## src/rtl/mcdt_pkg.sv

```systemverilog
// Shared types and constants for the MCDT channel arbiter.
package mcdt_pkg;

  localparam int NUM_CH  = 3;
  localparam int BURST_W = 3;

  typedef logic [1:0] ch_id_t;

  typedef enum logic {ARB_IDLE, ARB_BUSY} arb_state_e;

  // Channel that follows c in round-robin order (2 wraps to 0).
  function automatic ch_id_t next_ch(input ch_id_t c);
    return (c == 2'd2) ? 2'd0 : c + 2'd1;
  endfunction

endpackage

```

## src/rtl/mcdt_arbiter_if.sv

```systemverilog
// Channel FIFO heads/pops and the registered formatter-facing output bus.
interface mcdt_arbiter_if #(parameter int DW = 32);
  import mcdt_pkg::*;

  logic [DW-1:0] ch0_data_i;
  logic [DW-1:0] ch1_data_i;
  logic [DW-1:0] ch2_data_i;
  logic          ch0_req_i;
  logic          ch1_req_i;
  logic          ch2_req_i;
  logic          ch0_pop_o;
  logic          ch1_pop_o;
  logic          ch2_pop_o;
  logic [DW-1:0] mcdt_data_o;
  logic          mcdt_val_o;
  ch_id_t        mcdt_id_o;
  logic          arb_busy_o;

  modport slave (
    input  ch0_data_i, ch1_data_i, ch2_data_i,
    input  ch0_req_i, ch1_req_i, ch2_req_i,
    output ch0_pop_o, ch1_pop_o, ch2_pop_o,
    output mcdt_data_o, mcdt_val_o, mcdt_id_o, arb_busy_o
  );

  modport master (
    output ch0_data_i, ch1_data_i, ch2_data_i,
    output ch0_req_i, ch1_req_i, ch2_req_i,
    input  ch0_pop_o, ch1_pop_o, ch2_pop_o,
    input  mcdt_data_o, mcdt_val_o, mcdt_id_o, arb_busy_o
  );

endinterface

```

## src/rtl/mcdt_rr_pick.sv

```systemverilog
// Round-robin pick: first eligible channel scanning ptr, ptr+1, ptr+2 (mod 3).
module mcdt_rr_pick
  import mcdt_pkg::*;
(
  input  logic [NUM_CH-1:0] elig,
  input  ch_id_t            ptr,
  output ch_id_t            pick,
  output logic              any
);

  ch_id_t c;

  always_comb begin
    pick = '0;
    any  = 1'b0;
    c    = (ptr > 2'd2) ? 2'd0 : ptr;
    for (int i = 0; i < NUM_CH; i++) begin
      if (!any && elig[c]) begin
        pick = c;
        any  = 1'b1;
      end
      c = next_ch(c);
    end
  end

endmodule

```

## src/rtl/mcdt_arbiter.sv

```systemverilog
// Round-robin burst arbiter popping three show-ahead channel FIFOs onto the MCDT bus.
//   state    | meaning
//   ARB_IDLE | arbitrate; latch grant and burst length when any channel is eligible
//   ARB_BUSY | pop granted channel each cycle until burst complete or it stops being eligible
module mcdt_arbiter
  import mcdt_pkg::*;
#(
  parameter int DW = 32
) (
  input  logic               clk_i,
  input  logic               rstn_i,
  input  logic [NUM_CH-1:0]  ch_en_i,
  input  logic [BURST_W-1:0] burst_len_i,
  mcdt_arbiter_if.slave      bus
);

  arb_state_e         state, state_nxt;
  ch_id_t             ptr, gnt, pick;
  logic               any;
  logic [BURST_W-1:0] cnt, blen;
  logic [NUM_CH-1:0]  req, elig, pop;
  logic               grant, done, pop_any;
  logic [DW-1:0]      gnt_data;

  assign req  = {bus.ch2_req_i, bus.ch1_req_i, bus.ch0_req_i};
  assign elig = req & ch_en_i;

  mcdt_rr_pick u_pick (
    .elig (elig),
    .ptr  (ptr),
    .pick (pick),
    .any  (any)
  );

  always_ff @(posedge clk_i or negedge rstn_i) begin
    if (!rstn_i) state <= ARB_IDLE;
    else         state <= state_nxt;
  end

  // Pops are decoded from state so reset kills them without waiting for an edge.
  always_comb begin
    state_nxt = state;
    pop       = '0;
    grant     = 1'b0;
    done      = 1'b0;
    case (state)
      ARB_IDLE: begin
        if (any) begin
          grant     = 1'b1;
          state_nxt = ARB_BUSY;
        end
      end
      ARB_BUSY: begin
        pop[gnt] = elig[gnt];
        if (!elig[gnt] || (cnt == blen)) begin
          done      = 1'b1;
          state_nxt = ARB_IDLE;
        end
      end
      default: state_nxt = ARB_IDLE;
    endcase
  end

  assign pop_any = |pop;

  always_comb begin
    gnt_data = '0;
    case (gnt)
      2'd0:    gnt_data = bus.ch0_data_i;
      2'd1:    gnt_data = bus.ch1_data_i;
      2'd2:    gnt_data = bus.ch2_data_i;
      default: gnt_data = '0;
    endcase
  end

  always_ff @(posedge clk_i or negedge rstn_i) begin
    if (!rstn_i) begin
      ptr             <= '0;
      gnt             <= '0;
      cnt             <= '0;
      blen            <= '0;
      bus.mcdt_data_o <= '0;
      bus.mcdt_val_o  <= 1'b0;
      bus.mcdt_id_o   <= '0;
    end else begin
      if (grant) begin
        gnt  <= pick;
        blen <= burst_len_i;
        cnt  <= '0;
      end
      if (pop_any) cnt <= cnt + 1'b1;
      if (done)    ptr <= next_ch(gnt);
      bus.mcdt_val_o <= pop_any;
      if (pop_any) begin
        bus.mcdt_data_o <= gnt_data;
        bus.mcdt_id_o   <= gnt;
      end
    end
  end

  assign bus.ch0_pop_o  = pop[0];
  assign bus.ch1_pop_o  = pop[1];
  assign bus.ch2_pop_o  = pop[2];
  assign bus.arb_busy_o = (state == ARB_BUSY);

endmodule
```

## src/flat_wrapper.sv

```systemverilog
// flat-port wrapper written by rule: the top's interface ports become plain ports
module mcdt_arbiter_flat import mcdt_pkg::*;
#(
  parameter int DW = 32
)
  (clk_i, rstn_i, ch_en_i, burst_len_i, bus_ch0_data_i, bus_ch1_data_i, bus_ch2_data_i, bus_ch0_req_i, bus_ch1_req_i, bus_ch2_req_i, bus_ch0_pop_o, bus_ch1_pop_o, bus_ch2_pop_o, bus_mcdt_data_o, bus_mcdt_val_o, bus_mcdt_id_o, bus_arb_busy_o);
  mcdt_arbiter_if #(.DW(DW)) bus_i ();
  input  logic clk_i;
  input  logic rstn_i;
  input  logic [NUM_CH-1:0] ch_en_i;
  input  logic [BURST_W-1:0] burst_len_i;
  input wire logic [$bits(bus_i.ch0_data_i)-1:0] bus_ch0_data_i;
  input wire logic [$bits(bus_i.ch1_data_i)-1:0] bus_ch1_data_i;
  input wire logic [$bits(bus_i.ch2_data_i)-1:0] bus_ch2_data_i;
  input wire logic [$bits(bus_i.ch0_req_i)-1:0] bus_ch0_req_i;
  input wire logic [$bits(bus_i.ch1_req_i)-1:0] bus_ch1_req_i;
  input wire logic [$bits(bus_i.ch2_req_i)-1:0] bus_ch2_req_i;
  output wire logic [$bits(bus_i.ch0_pop_o)-1:0] bus_ch0_pop_o;
  output wire logic [$bits(bus_i.ch1_pop_o)-1:0] bus_ch1_pop_o;
  output wire logic [$bits(bus_i.ch2_pop_o)-1:0] bus_ch2_pop_o;
  output wire logic [$bits(bus_i.mcdt_data_o)-1:0] bus_mcdt_data_o;
  output wire logic [$bits(bus_i.mcdt_val_o)-1:0] bus_mcdt_val_o;
  output wire logic [$bits(bus_i.mcdt_id_o)-1:0] bus_mcdt_id_o;
  output wire logic [$bits(bus_i.arb_busy_o)-1:0] bus_arb_busy_o;
  assign bus_i.ch0_data_i = bus_ch0_data_i;
  assign bus_i.ch1_data_i = bus_ch1_data_i;
  assign bus_i.ch2_data_i = bus_ch2_data_i;
  assign bus_i.ch0_req_i = bus_ch0_req_i;
  assign bus_i.ch1_req_i = bus_ch1_req_i;
  assign bus_i.ch2_req_i = bus_ch2_req_i;
  assign bus_ch0_pop_o = bus_i.ch0_pop_o;
  assign bus_ch1_pop_o = bus_i.ch1_pop_o;
  assign bus_ch2_pop_o = bus_i.ch2_pop_o;
  assign bus_mcdt_data_o = bus_i.mcdt_data_o;
  assign bus_mcdt_val_o = bus_i.mcdt_val_o;
  assign bus_mcdt_id_o = bus_i.mcdt_id_o;
  assign bus_arb_busy_o = bus_i.arb_busy_o;
  mcdt_arbiter #(.DW(DW)) u_core (.clk_i(clk_i), .rstn_i(rstn_i), .ch_en_i(ch_en_i), .burst_len_i(burst_len_i), .bus(bus_i));
endmodule
```

## config.mk

```make
export PLATFORM = ihp-sg13g2
export DESIGN_NAME = mcdt_arbiter_flat
export DESIGN_NICKNAME = d
export VERILOG_FILES = /design/src/rtl/mcdt_pkg.sv /design/src/rtl/mcdt_arbiter_if.sv /design/src/rtl/mcdt_rr_pick.sv /design/src/rtl/mcdt_arbiter.sv /design/src/flat_wrapper.sv
export SDC_FILE = /design/constraint.sdc
export NUM_CORES = 1
export LEC_CHECK = 0
export ABC_AREA = 0
export BUFFER_PORTS_ARGS = -buffer_cell sg13g2_buf_4
export CAP_MARGIN = 20
export CELL_PAD_IN_SITES_DETAIL_PLACEMENT = 1
export CELL_PAD_IN_SITES_GLOBAL_PLACEMENT = 2
export CORE_MARGIN = 20
export CORE_UTILIZATION = 32
export CTS_BUF_LIST = sg13g2_buf_2 sg13g2_buf_4 sg13g2_buf_8
export DETAILED_ROUTE_END_ITERATION = 10
export GPL_TIMING_DRIVEN = 0
export MAX_ROUTING_LAYER = Metal4
export PLACE_DENSITY_LB_ADDON = 0.1
export SETUP_SLACK_MARGIN = 0.05
export SYNTH_ARGS = -nofsm -noshare
export SYNTH_HDL_FRONTEND = slang
export SYNTH_SLANG_ARGS = --single-unit
```

## constraint.sdc

```tcl
create_clock -name clk_i -period 1.9 [get_ports clk_i]
set_input_delay 0.095 -clock clk_i [delete_from_list [all_inputs] [get_ports clk_i]]
set_output_delay 0.095 -clock clk_i [all_outputs]
set_load 0.005 [all_outputs]
```

=== Word-level counts from Yosys, hierarchy flattened ===
Cells that the tools add are included.

* Input bits: 107
* Bits in registers: 46
* Logic and storage cells: 66
* Output and inout bits: 39

* Reductions and logical operators: 10
* Order comparisons: 6
* Mux-type cells: 30
* Bitwise operators: 3
* $add $sub $neg: 4
* Eq/ne operators: 5

{| class="wikitable"
|+ Operators by type and width
! cell !! count
|-
| $pmux 32 s3 || 1
|-
| $mux 2 || 7
|-
| $mux 1 || 13
|-
| $lt 2x3->1 const B || 4
|-
| $mux 3 || 3
|-
| $bmux 1 s2 || 4
|-
| $add 2x1->2 const B || 3
|-
| $and 3x3->3 || 2
|-
| $eq 2x2->1 const B || 3
|-
| $add 3x1->3 const B || 1
|-
| $eq 3x3->1 || 1
|-
| $logic_and 1x1->1 || 3
|-
| $logic_not 1->1 || 3
|-
| $reduce_or 3->1 || 1
|-
| $demux 1 s2 || 1
|-
| $eq 2x1->1 const B || 1
|-
| $ge 2x1->1 const B || 1
|-
| $gt 2x2->1 const B || 1
|-
| $logic_not 2->1 || 1
|-
| $pmux 1 s2 || 1
|-
| $reduce_bool 2->1 || 1
|-
| $logic_or 1x1->1 || 1
|-
| $not 1->1 || 1
|}

=== Logic depth before layout (Yosys ltp) ===
Gate-level depths: netlist (run 1).

* Depth after elaboration: 15
* Gate-level depth with buffers: 7
* Mapped depth without buffers: 5

=== Cells and area by module ===
A second synthesis (run 1) with hierarchy kept.

* Cells, all modules: 299
* Area, all modules: 4,915.2 µm²

{| class="wikitable"
|+ Modules (own cells, without submodules)
! module !! area an instance (µm²) !! times used !! seq. area each (µm²) !! cells each
|-
| mcdt_arbiter || 4,819.0 || 1 || 2,253.5 || 289
|-
| mcdt_rr_pick || 96.2 || 1 || 0.0 || 10
|}

=== Worst setup path before layout (run 1) ===
Ideal clock, no wire load.

* Path type: register to register
* Start: register u_core.gnt[0]
* End: register, netlist name u_core.bus.mcdt_data_o[11]
* Slack: 0.832 ns
* Clock period less this slack: 1.068 ns
* Cell stages (with the launch flop): 8
* Path buffers: 2
* Required time: 1.778 ns
* Arrival time: 0.946 ns
* Library setup time: 0.122 ns
* Path through: dfrbpq_1 buf_8 nand3b_1 a21oi_2 o21ai_1 inv_4 buf_8 mux2_1

* Cells in the longest elaborated chain, start to end: 7
* Elaborated cells between the ends (all ways): 14
* Classes of those cells: order compare: 2; eq/ne: 2; mux: 6; bitwise: 1; reduce/logical: 3

{| class="wikitable"
|+ RTL lines
! item !! line !! text
|-
| from (decl) || mcdt_arbiter.sv:18 || <nowiki>ch_id_t ptr, gnt, pick;</nowiki>
|-
| from (signal assigned) || mcdt_arbiter.sv:87 || <nowiki>gnt <= pick;</nowiki>
|-
| $lt 2x3->1 (not written as such) or $ge 2x1->1 (tied branches) || mcdt_arbiter.sv:54 || <nowiki>pop[gnt] = elig[gnt];</nowiki>
|-
| $logic_and 1x1->1 (not written as such) || mcdt_arbiter.sv:54 ||
|-
| $mux 1 (not written as such) || mcdt_arbiter.sv:54 ||
|-
| $demux 1 s2 || mcdt_arbiter.sv:54 ||
|-
| $and 3x3->3 (no source line) || - ||
|-
| $mux 3 || mcdt_arbiter.sv:46 || <nowiki>case (state)</nowiki>
|-
| $reduce_or 3->1 || mcdt_arbiter.sv:64 || <nowiki>assign pop_any = |pop;</nowiki>
|}

Several ways; a longest one is shown, not always the timed one. The select of a mux whose other input is x is not followed.
A chain may end at the register's enable or synchronous reset.

=== Final worst setup path (run 1) ===
* Start: register u_core.gnt[0]
* End: register, netlist name u_core.bus.mcdt_data_o[29]

* Cells in the longest elaborated chain, start to end: 7
* Elaborated cells between the ends (all ways): 14
* Classes of those cells: order compare: 2; eq/ne: 2; mux: 6; bitwise: 1; reduce/logical: 3

{| class="wikitable"
|+ RTL lines
! item !! line !! text
|-
| $lt 2x3->1 (not written as such) or $ge 2x1->1 (tied branches) || mcdt_arbiter.sv:54 ||
|-
| $logic_and 1x1->1 (not written as such) || mcdt_arbiter.sv:54 ||
|-
| $mux 1 (not written as such) || mcdt_arbiter.sv:54 ||
|-
| $demux 1 s2 || mcdt_arbiter.sv:54 ||
|-
| $and 3x3->3 (no source line) * || - ||
|-
| $mux 3 * || mcdt_arbiter.sv:46 ||
|-
| $reduce_or 3->1 * || mcdt_arbiter.sv:64 ||
|-
| via u_core.pop_any || mcdt_arbiter.sv:22 || <nowiki>logic grant, done, pop_any;</nowiki>
|}

Mark *: on every way through the listed nets, which the timed path passes. The rest lies on a longest branch. The select of a mux whose other input is x is not followed.

==> metrics.txt, run 1 <==
nature of the critical path endpoint=register; Critical Path Start Type=register; R2R depth=9; placed wire-length estimate=12900 um; Crit Path Category=reg -> reg; outcome=completed; DRT Wirelength=15300 um; final core occ=0.507; Die H=163 um; worst reg2reg path endpoint=u_core.bus.mcdt_data_o[29]; worst slack, placed=0.212 ns; antenna diode count=0; Yosys Warn Count=1; fin area=7310 sq um; # rows=31; final setup margin=0.241 ns; Inserted Clock Buffers=9; via count=2685; Hold EP=u_core.blen[0]; sw frac=0.273; fin crit period=1.66 ns; # hold bufs at CTS=0; setup TNS=0 ns; slew margin rel.=0.858; Detailed Routing Iterations Pass 1=4; Crit path largest cell delay=0.22 ns; Iter 0 DRT Violations=100; setup slack, reg-to-reg=0.24 ns; maximum vdd ir drop=9450 uV; sw power=1160 uW; crit-path max FO=8; Final Cycle Share=0.873; Leak Pwr=0.458 uW; fill count=993; cell area after synthesis=4860 sq um; Netlist cell types=24; Routed Antenna Nets=0; initial antenna violation count=0; clock sinks=46; Area Overhead vs Synth=50.3%; cell family with most CP delay=buffers and inverters; WL per Instance=32.0 um; All-Layer GR Usage=0.109; CTS tree=built; Placer Congestion=0.651; CP arrival=1.77 ns; syn avg cell area=16.5 sq um; die area=26600 sq um; CP Cell Sequence=buf_8, buf_1, nand3b_1, a21oi_2, o21ai_1, inv_4, buf_8, buf_1, mux2_1; Clk Latency, worst-skew pair=0.23 ns; n_taps=0; RSZ-0062 raised after global routing=false; Slew @ Worst Pin=0.355 ns; post-DR vias/cell=5.63; Area after DPL=7160 sq um; largest net degree at the start of global routing=9; post-synthesis net count=401; clk buf depth=2; clk root buf=buf_4; highest clock rate=603 MHz; synthesized instance count=294; sequential share of power=0.492; total gr overflow=0; IO buf count=145; Worst Path Required=2.01 ns; DRC=0; clock share of power=0.092; Final nets=584; commonest cells after routing, fill and taps aside=buf_4, dfrbpq_1, o21ai_1; core area=14400 sq um; most common cell after layout, fill and taps aside=buf_4; PwrDens=585 nW/um^2; post-CTS setup buffer count=0; global-route wire length before repair=22900 um; Bufs and invs on worst path=5; register area share after synthesis=0.464; Die Wd=163 um; proportion of layout cells with a drive suffix above 1=0.342; Slew Viols, Final=0; # H-tree levels=3; Synth Register Bits=46; final setup violation count=0; vias in the first global route=3077; Hold Startpoint=burst_len_i[0]; final worst hold slack=0.0536 ns; starting density of the core=0.338; combinational share of power=0.415; Reg-to-Reg Start=u_core.gnt[0]; Hold/Removal Path Class=in -> reg; internal power=3110 uW; max_cap viols=0; Clock Skews=0.00681 ns; Hold Path Depth=2; clk slew on worst S/H paths=0.05 ns; IO Pins=146; Final Hold Fails=0; max-fanout violation count=0; slowest stage cell, crit path=mux2_1
==> worst max path at each step <==
stage | end | cells after the start | startpoint
2_1_floorplan | u_core.bus.mcdt_data_o[11] | 7 | u_core.gnt[0]
3_3_place_gp | u_core.bus.mcdt_data_o[29] | 7 | u_core.gnt[0]
3_5_place_dp | u_core.bus.mcdt_data_o[21] | 9 | u_core.gnt[0]
4_1_cts | bus_ch1_pop_o | 8 | u_core.gnt[0]
5_1_grt | bus_ch2_pop_o | 8 | u_core.gnt[0]
6_report | u_core.bus.mcdt_data_o[29] | 9 | u_core.gnt[0]
==> power groups by stage <==
stage	registers (uW)	clock network (uW)	logic [uW]
global placement	2100	0	1700
global route	2140	449	1960
floorplan	2080	0	899
detailed placement	2120	0	1800
CTS	2110	412	1800
finish	2100	395	1770
==> cell type report <==
cell class                      instances  area (sq um)  area share
Timing Repair Buffer                  172          2300       0.315
Clock buffer                            9           131      0.0179
Sequential cell                        46          2250       0.308
Buffer                                 19           203      0.0278
Multi-Input combinational cell        225          2380       0.325
Inverter                                4          27.2     0.00372
Clock inverter                          2          10.9     0.00149
==> layer usage <==
layer,GRT usage,vias up,wire (um)
Metal5,-,-,0
Metal4,0,0,47
Metal3,0.127,10,7090
Metal2,0.196,1246,8140
Metal1,-,1429,-
==> logic make-up (layout without fill, tap and decap cells) <==
| logic type | Yosys count | after routing | synth area share |
|---|---|---|---|
| buf+inv | 23 | 206 | 0.0474 |
| xor+xnor | 3 | 3 | 0.00896 |
| flops | 46 | 46 | 0.464 |
| compound gates | 84 | 84 | 0.162 |
| simple gates | 100 | 100 | 0.177 |
| mux | 38 | 38 | 0.142 |
==> what timing repair did <==
item                                   CTS  global route
endpoints found under the hold margin    0             0
setup endpoints to repair                0             1
gates resized for setup                  0             2
==> metrics by stage <==
step	total power, uW	cells
final	4270	477
after global routing	4550	477
after CTS	4320	477
after detailed placement	3920	466
after global placement	3800	439
after floorplan	2980	294
==> worst register-to-register path, stage by stage (launching register included) <==
cell	delay, ns
dfrbpq_1	0.19
buf_8	0.07
buf_1	0.13
nand3b_1	0.16
a21oi_2	0.17
o21ai_1	0.18
inv_4	0.11
buf_8	0.10
buf_1	0.21
mux2_1	0.22
==> state kept, by name, summed over array words and instances, names as in the netlist <==
signal / flops
u_core.blen: 3
u_core.bus.arb_busy_o: 1
u_core.bus.mcdt_data_o: 32
u_core.bus.mcdt_id_o: 2
u_core.bus.mcdt_val_o: 1
u_core.cnt: 3
u_core.gnt: 2
u_core.ptr: 2
==> Yosys cell counts, drive strengths merged <==
| library cell | n | share of area |
|---|---|---|
| and2 | 8 | 0.015 |
| o21ai | 42 | 0.078 |
| nand2b | 3 | 0.0056 |
| and4 | 1 | 0.0030 |
| nand2 | 39 | 0.058 |
| dfrbpq | 46 | 0.46 |
| inv | 4 | 0.0056 |
| buf | 19 | 0.042 |
| nor4 | 2 | 0.0045 |
| a21o | 4 | 0.010 |
| nor3 | 1 | 0.0019 |
| xnor2 | 3 | 0.0090 |
| a22oi | 2 | 0.0045 |
| nand4 | 6 | 0.013 |
| nand3b | 1 | 0.0026 |
| nor2b | 33 | 0.062 |
| mux2 | 38 | 0.14 |
| nand3 | 3 | 0.0056 |
| a21oi | 36 | 0.068 |
| nor2 | 3 | 0.0045 |
No activity file was read; power rests on OpenSTA's default activity.
==> run 2: changes to the inputs <==
CTS_BUF_LIST = sg13g2_buf_4   (was sg13g2_buf_2 sg13g2_buf_4 sg13g2_buf_8)
MAX_ROUTING_LAYER = unset   (was Metal4)
==> run 2 against run 1 <==
Global-route usage is 3.1 points lower. Die area stayed put. Critical path type unchanged. Critical endpoint is now u_core.bus.mcdt_data_o[17]. Cell area stayed put. Largest cell class unchanged.
==> metrics.txt, run 2 (synthesis gave the netlist of run 1 again) <==
Die Wd=163 um (unchanged); # H-tree levels=3 (unchanged); maximum vdd ir drop=9390 uV (-0.69%); # hold bufs at CTS=0 (unchanged); RSZ-0062 raised after global routing=false; initial antenna violation count=0 (unchanged); Final nets=584 (unchanged); fin area=7310 sq um (unchanged); fin crit period=1.66 ns (-0.00214 ns); total gr overflow=0 (unchanged); Placer Congestion=0.525 (-19%); All-Layer GR Usage=0.0785 (-0.0309); clk buf depth=2 (unchanged); DRC=0 (unchanged); Iter 0 DRT Violations=110 (+10%); Die H=163 um (unchanged); post-DR vias/cell=5.64 (+0.15%); Inserted Clock Buffers=9 (unchanged); max_cap viols=0 (unchanged); max-fanout violation count=0 (unchanged); post-CTS setup buffer count=0 (unchanged); n_taps=0 (unchanged); max reg flops=32 (unchanged); Final Hold Fails=0 (unchanged); CTS tree=built; vias in the first global route=3070 (-0.23%); PwrDens=585 nW/um^2 (about the same); highest clock rate=604 MHz (+0.13%); starting density of the core=0.338 (unchanged); die area=26600 sq um (unchanged); Hold Path Depth=2 (unchanged); global-route wire length before repair=22800 um (-0.47%); clk root buf=buf_4; Slew Viols, Final=0 (unchanged); WL per Instance=31.9 um (-0.41%); setup TNS=0 ns (unchanged); slew margin rel.=0.854 (-0.00450); post-cts sizing count=0 (unchanged); largest registers=u_core.bus.mcdt_data_o (32), u_core.blen (3), u_core.cnt (3); IO buf count=145 (unchanged); largest net degree at the start of global routing=9 (unchanged); outcome=completed; Crit Path Category=reg -> reg; Area Overhead vs Synth=50.3% (unchanged); # rows=31 (unchanged); via count=2689 (+0.15%); nature of the critical path endpoint=register; Worst Path Required=2.01 ns (about the same); Area after DPL=7160 sq um (unchanged); commonest cells after routing, fill and taps aside=buf_4, dfrbpq_1, o21ai_1; antenna diode count=0 (unchanged); Clk Latency, worst-skew pair=0.23 ns (about the same); core area=14400 sq um (unchanged); DRT Wirelength=15200 um (-0.41%); crit-path max FO=8 (unchanged); final setup violation count=0 (unchanged); IO Pins=146 (unchanged); Clock Skews=0.00990 ns (+0.00309 ns); Final Cycle Share=0.872 (-0.00113); placed wire-length estimate=12900 um (unchanged); Hold/Removal Path Class=in -> reg; Slew @ Worst Pin=0.367 ns (+0.0113 ns); R2R depth=9 (unchanged); Leak Pwr=0.458 uW (unchanged); CP arrival=1.77 ns (about the same); Routed Antenna Nets=0 (unchanged); Most flops, register=u_core.bus.mcdt_data_o; Detailed Routing Iterations Pass 1=4 (unchanged); proportion of layout cells with a drive suffix above 1=0.342 (unchanged); most common cell after layout, fill and taps aside=buf_4; clk slew on worst S/H paths=0.05 ns (about the same); Critical Path Start Type=register; clock sinks=46 (unchanged)
-- run 2: cell type report --
cell class                      instances  area, sq um
Fill cell                             993         7090
Multi-Input combinational cell        225         2380
Timing Repair Buffer                  172         2300
Sequential cell                        46         2250
Buffer                                 19          203
Clock buffer                            9          131
Inverter                                4         27.2
Clock inverter                          2         10.9
-- run 2: through the flow --
step	instances	util	total power, uW	setup WS [ns]	hold WS (ns)
floorplan	294	-	2980	0.832	0.192
global placement	439	0.484	3800	0.660	0.290
detailed placement	466	0.497	3920	0.212	0.292
CTS	477	0.507	4320	0.0578	0.0402
global route	477	0.507	4550	0.0882	0.0290
finish	477	0.507	4270	0.243	0.0535
-- run 2: report_power, final --
group	total [uW]	internal (uW)	switching, uW
logic	1770	1010	763
registers	2100	1920	182
clock network	397	178	219
-- run 2: path summary, 6_finish.rpt --
path,from,endpoint,slack [ns]
setup / recovery,u_core.gnt[0],u_core.bus.mcdt_data_o[17],0.24
hold / removal,burst_len_i[2],u_core.blen[2],0.05
setup reg to reg,u_core.gnt[0],u_core.bus.mcdt_data_o[17],0.24
hold reg to reg,u_core.bus.mcdt_id_o[1],u_core.bus.mcdt_id_o[1],0.32
max in group asynchronous,rstn_i,u_core.bus.mcdt_data_o[24],1.32
min in group asynchronous,rstn_i,u_core.bus.mcdt_data_o[27],0.27
-- run 2: layer usage --
metal | share of wire | routed length [um] | track usage
Metal4 | 0.0038 | 58 | 0
Metal5 | 0.00026 | 4 | 0
Metal3 | 0.46 | 7060 | 0.127
Metal2 | 0.53 | 8080 | 0.195
-- run 2: worst max-delay path, stage by stage (launching register included) --
cell	delay, ns
dfrbpq_1	0.19
buf_8	0.07
buf_1	0.16
nand3_1	0.14
a21oi_2	0.16
o21ai_1	0.17
inv_4	0.11
buf_8	0.10
buf_1	0.22
mux2_1	0.22
==> run 3: changes to the inputs <==
--- a/config.mk
+++ b/config.mk
@@ -17,5 +17,5 @@
 export GPL_TIMING_DRIVEN = 0
 export PLACE_DENSITY_LB_ADDON = 0.1
-export SETUP_SLACK_MARGIN = 0.05
+export SKIP_CTS_REPAIR_TIMING = 1
 export SYNTH_ARGS = -nofsm -noshare
 export SYNTH_HDL_FRONTEND = slang
==> constraint.sdc (replaced) <==
create_clock -name clk_i -period 1.9 [get_ports clk_i]
set_input_delay 0.19 -clock clk_i [delete_from_list [all_inputs] [get_ports clk_i]]
set_output_delay 0.19 -clock clk_i [all_outputs]
set_load 0.005 [all_outputs]
==> run 3 against run 2 <==
Critical path type is now reg -> out. Worst hold slack better by 0.094 ns. Sequential power is essentially flat. Critical path depth down 1. Die area unchanged. Global-route usage did not move.
==> metrics.txt, run 3 (synthesis gave the netlist of run 1 again) <==
outcome=completed; Slew Viols, Final=0 (unchanged); Clk Latency, worst-skew pair=0.23 ns (about the same); Leak Pwr=0.457 uW (about the same); largest registers=u_core.bus.mcdt_data_o (32), u_core.blen (3), u_core.cnt (3); All-Layer GR Usage=0.0785 (unchanged); maximum vdd ir drop=9420 uV (+0.35%); Hold/Removal Path Class=in -> reg; placed wire-length estimate=12900 um (unchanged); DRT Wirelength=15200 um (unchanged); Final nets=584 (unchanged); global-route wire length before repair=22800 um (unchanged); core area=14400 sq um (unchanged); post-DR vias/cell=5.63 (about the same); Inserted Clock Buffers=9 (unchanged); PwrDens=585 nW/um^2 (about the same); max reg flops=32 (unchanged); starting density of the core=0.338 (unchanged); WL Metal3=7050 um (about the same); via count=2687 (-0.074%); fill count=994 (+0.10%); total gr overflow=0 (unchanged); largest net degree at the start of global routing=9 (unchanged); highest clock rate=570 MHz (-5.6%); Critical Path End=bus_ch1_pop_o; IO Pins=146 (unchanged); setup slack, reg-to-reg=0.24 ns (about the same); CP arrival=1.57 ns (-0.20 ns); fin cells=477 (unchanged); Die H=163 um (unchanged); Detailed Routing Iterations Pass 1=4 (unchanged); RSZ-0062 raised after global routing=false; Worst Path Required=1.71 ns (-0.30 ns); DRC=0 (unchanged); antenna diode count=0 (unchanged); final setup margin=0.144 ns (-0.0989 ns); placed cell count=466 (unchanged); die area=26600 sq um (unchanged); Die Wd=163 um (unchanged); proportion of layout cells with a drive suffix above 1=0.344 (+0.00210); Placer Congestion=0.525 (unchanged); Crit Path Category=reg -> out; max-fanout violation count=0 (unchanged); Final Hold Fails=0 (unchanged); Final Cycle Share=0.924 (+0.0520); vias in the first global route=3070 (unchanged); Reg-to-Reg Start=u_core.gnt[0]; Iter 0 DRT Violations=103 (-6.4%); WL per Instance=31.9 um (unchanged); slew margin rel.=0.854 (unchanged); # rows=31 (unchanged); Slew @ Worst Pin=0.367 ns (unchanged); clk slew on worst S/H paths=0.05 ns (about the same); crit-path max FO=8 (unchanged); Clock Skews=0.00991 ns (+0.00000277 ns); clock sinks=46 (unchanged); clk buf depth=2 (unchanged); clk root buf=buf_4; most common cell after layout, fill and taps aside=buf_4; worst reg2reg path endpoint=u_core.bus.mcdt_data_o[17]; fin crit period=1.76 ns (+0.0989 ns); Critical Path Start Type=register; Most flops, register=u_core.bus.mcdt_data_o; initial antenna violation count=0 (unchanged); commonest cells after routing, fill and taps aside=buf_4, dfrbpq_1, o21ai_1; final setup violation count=0 (unchanged); # H-tree levels=3 (unchanged); CTS tree=built; n_taps=0 (unchanged); WL Metal2=8090 um (about the same); nature of the critical path endpoint=output port; CP startpoint=u_core.gnt[0]; Metal4 WL=66 um (+14%); worst slack, placed=0.212 ns (unchanged); Area Overhead vs Synth=50.4% (about the same); max_cap viols=0 (unchanged); Routed Antenna Nets=0 (unchanged); R2R depth=9 (unchanged); IO buf count=145 (unchanged)
run 3: metal layers:
| metal | track usage | vias up | share of wire |
|---|---|---|---|
| Metal5 | 0 | - | 0 |
| Metal4 | 0 | 0 | 0.0043 |
| Metal3 | 0.127 | 16 | 0.46 |
| Metal2 | 0.195 | 1241 | 0.53 |
| Metal1 | - | 1430 | - |
run 3: area by class of cell:
type,count,area (sq um),area share
multi-input cells,225,2380,0.325
repair buffers,172,2310,0.316
flip-flops and latches,46,2250,0.308
plain buffers,19,203,0.0278
clock buffers,9,131,0.0179
inverters,4,27.2,0.00372
clock inverters,2,10.9,0.00149
run 3: worst max-delay path: stages (launching register included):
cell and delay (ns):
dfrbpq_1 0.19, buf_8 0.07, buf_1 0.16, buf_1 0.15
buf_2 0.17, buf_1 0.12, buf_2 0.14, and4_1 0.22
buf_4 0.12
run 3: worst min-delay path by stage:
stage / to / slack [ns] / cells past startpoint / start
2_1_floorplan: u_core.blen[0] / 0.29 / 0 / rstn_i
3_3_place_gp: u_core.bus.mcdt_id_o[1] / 0.30 / 1 / u_core.bus.mcdt_id_o[1]
3_5_place_dp: u_core.bus.mcdt_id_o[1] / 0.31 / 1 / u_core.bus.mcdt_id_o[1]
4_1_cts: u_core.blen[2] / 0.14 / 2 / burst_len_i[2]
5_1_grt: u_core.blen[0] / 0.12 / 2 / burst_len_i[0]
6_report: u_core.blen[2] / 0.15 / 2 / burst_len_i[2]
run 3: per-stage QoR:
stage	hold WS (ns)	power (uW)	utilization	cell area [sq um]	setup TNS (ns)
floorplan	0.287	2980	-	4860	0
global placement	0.303	3800	0.484	6970	0
CTS	0.135	4320	0.507	7300	-0.0372
global route	0.124	4550	0.508	7310	0
finish	0.148	4280	0.508	7310	0
detailed placement	0.309	3920	0.497	7160	0
run 3: power breakdown:
| group | internal, uW | switching [uW] |
|---|---|---|
| Sequential | 1920 | 183 |
| Combinational | 1010 | 765 |
| Clock | 178 | 220 |
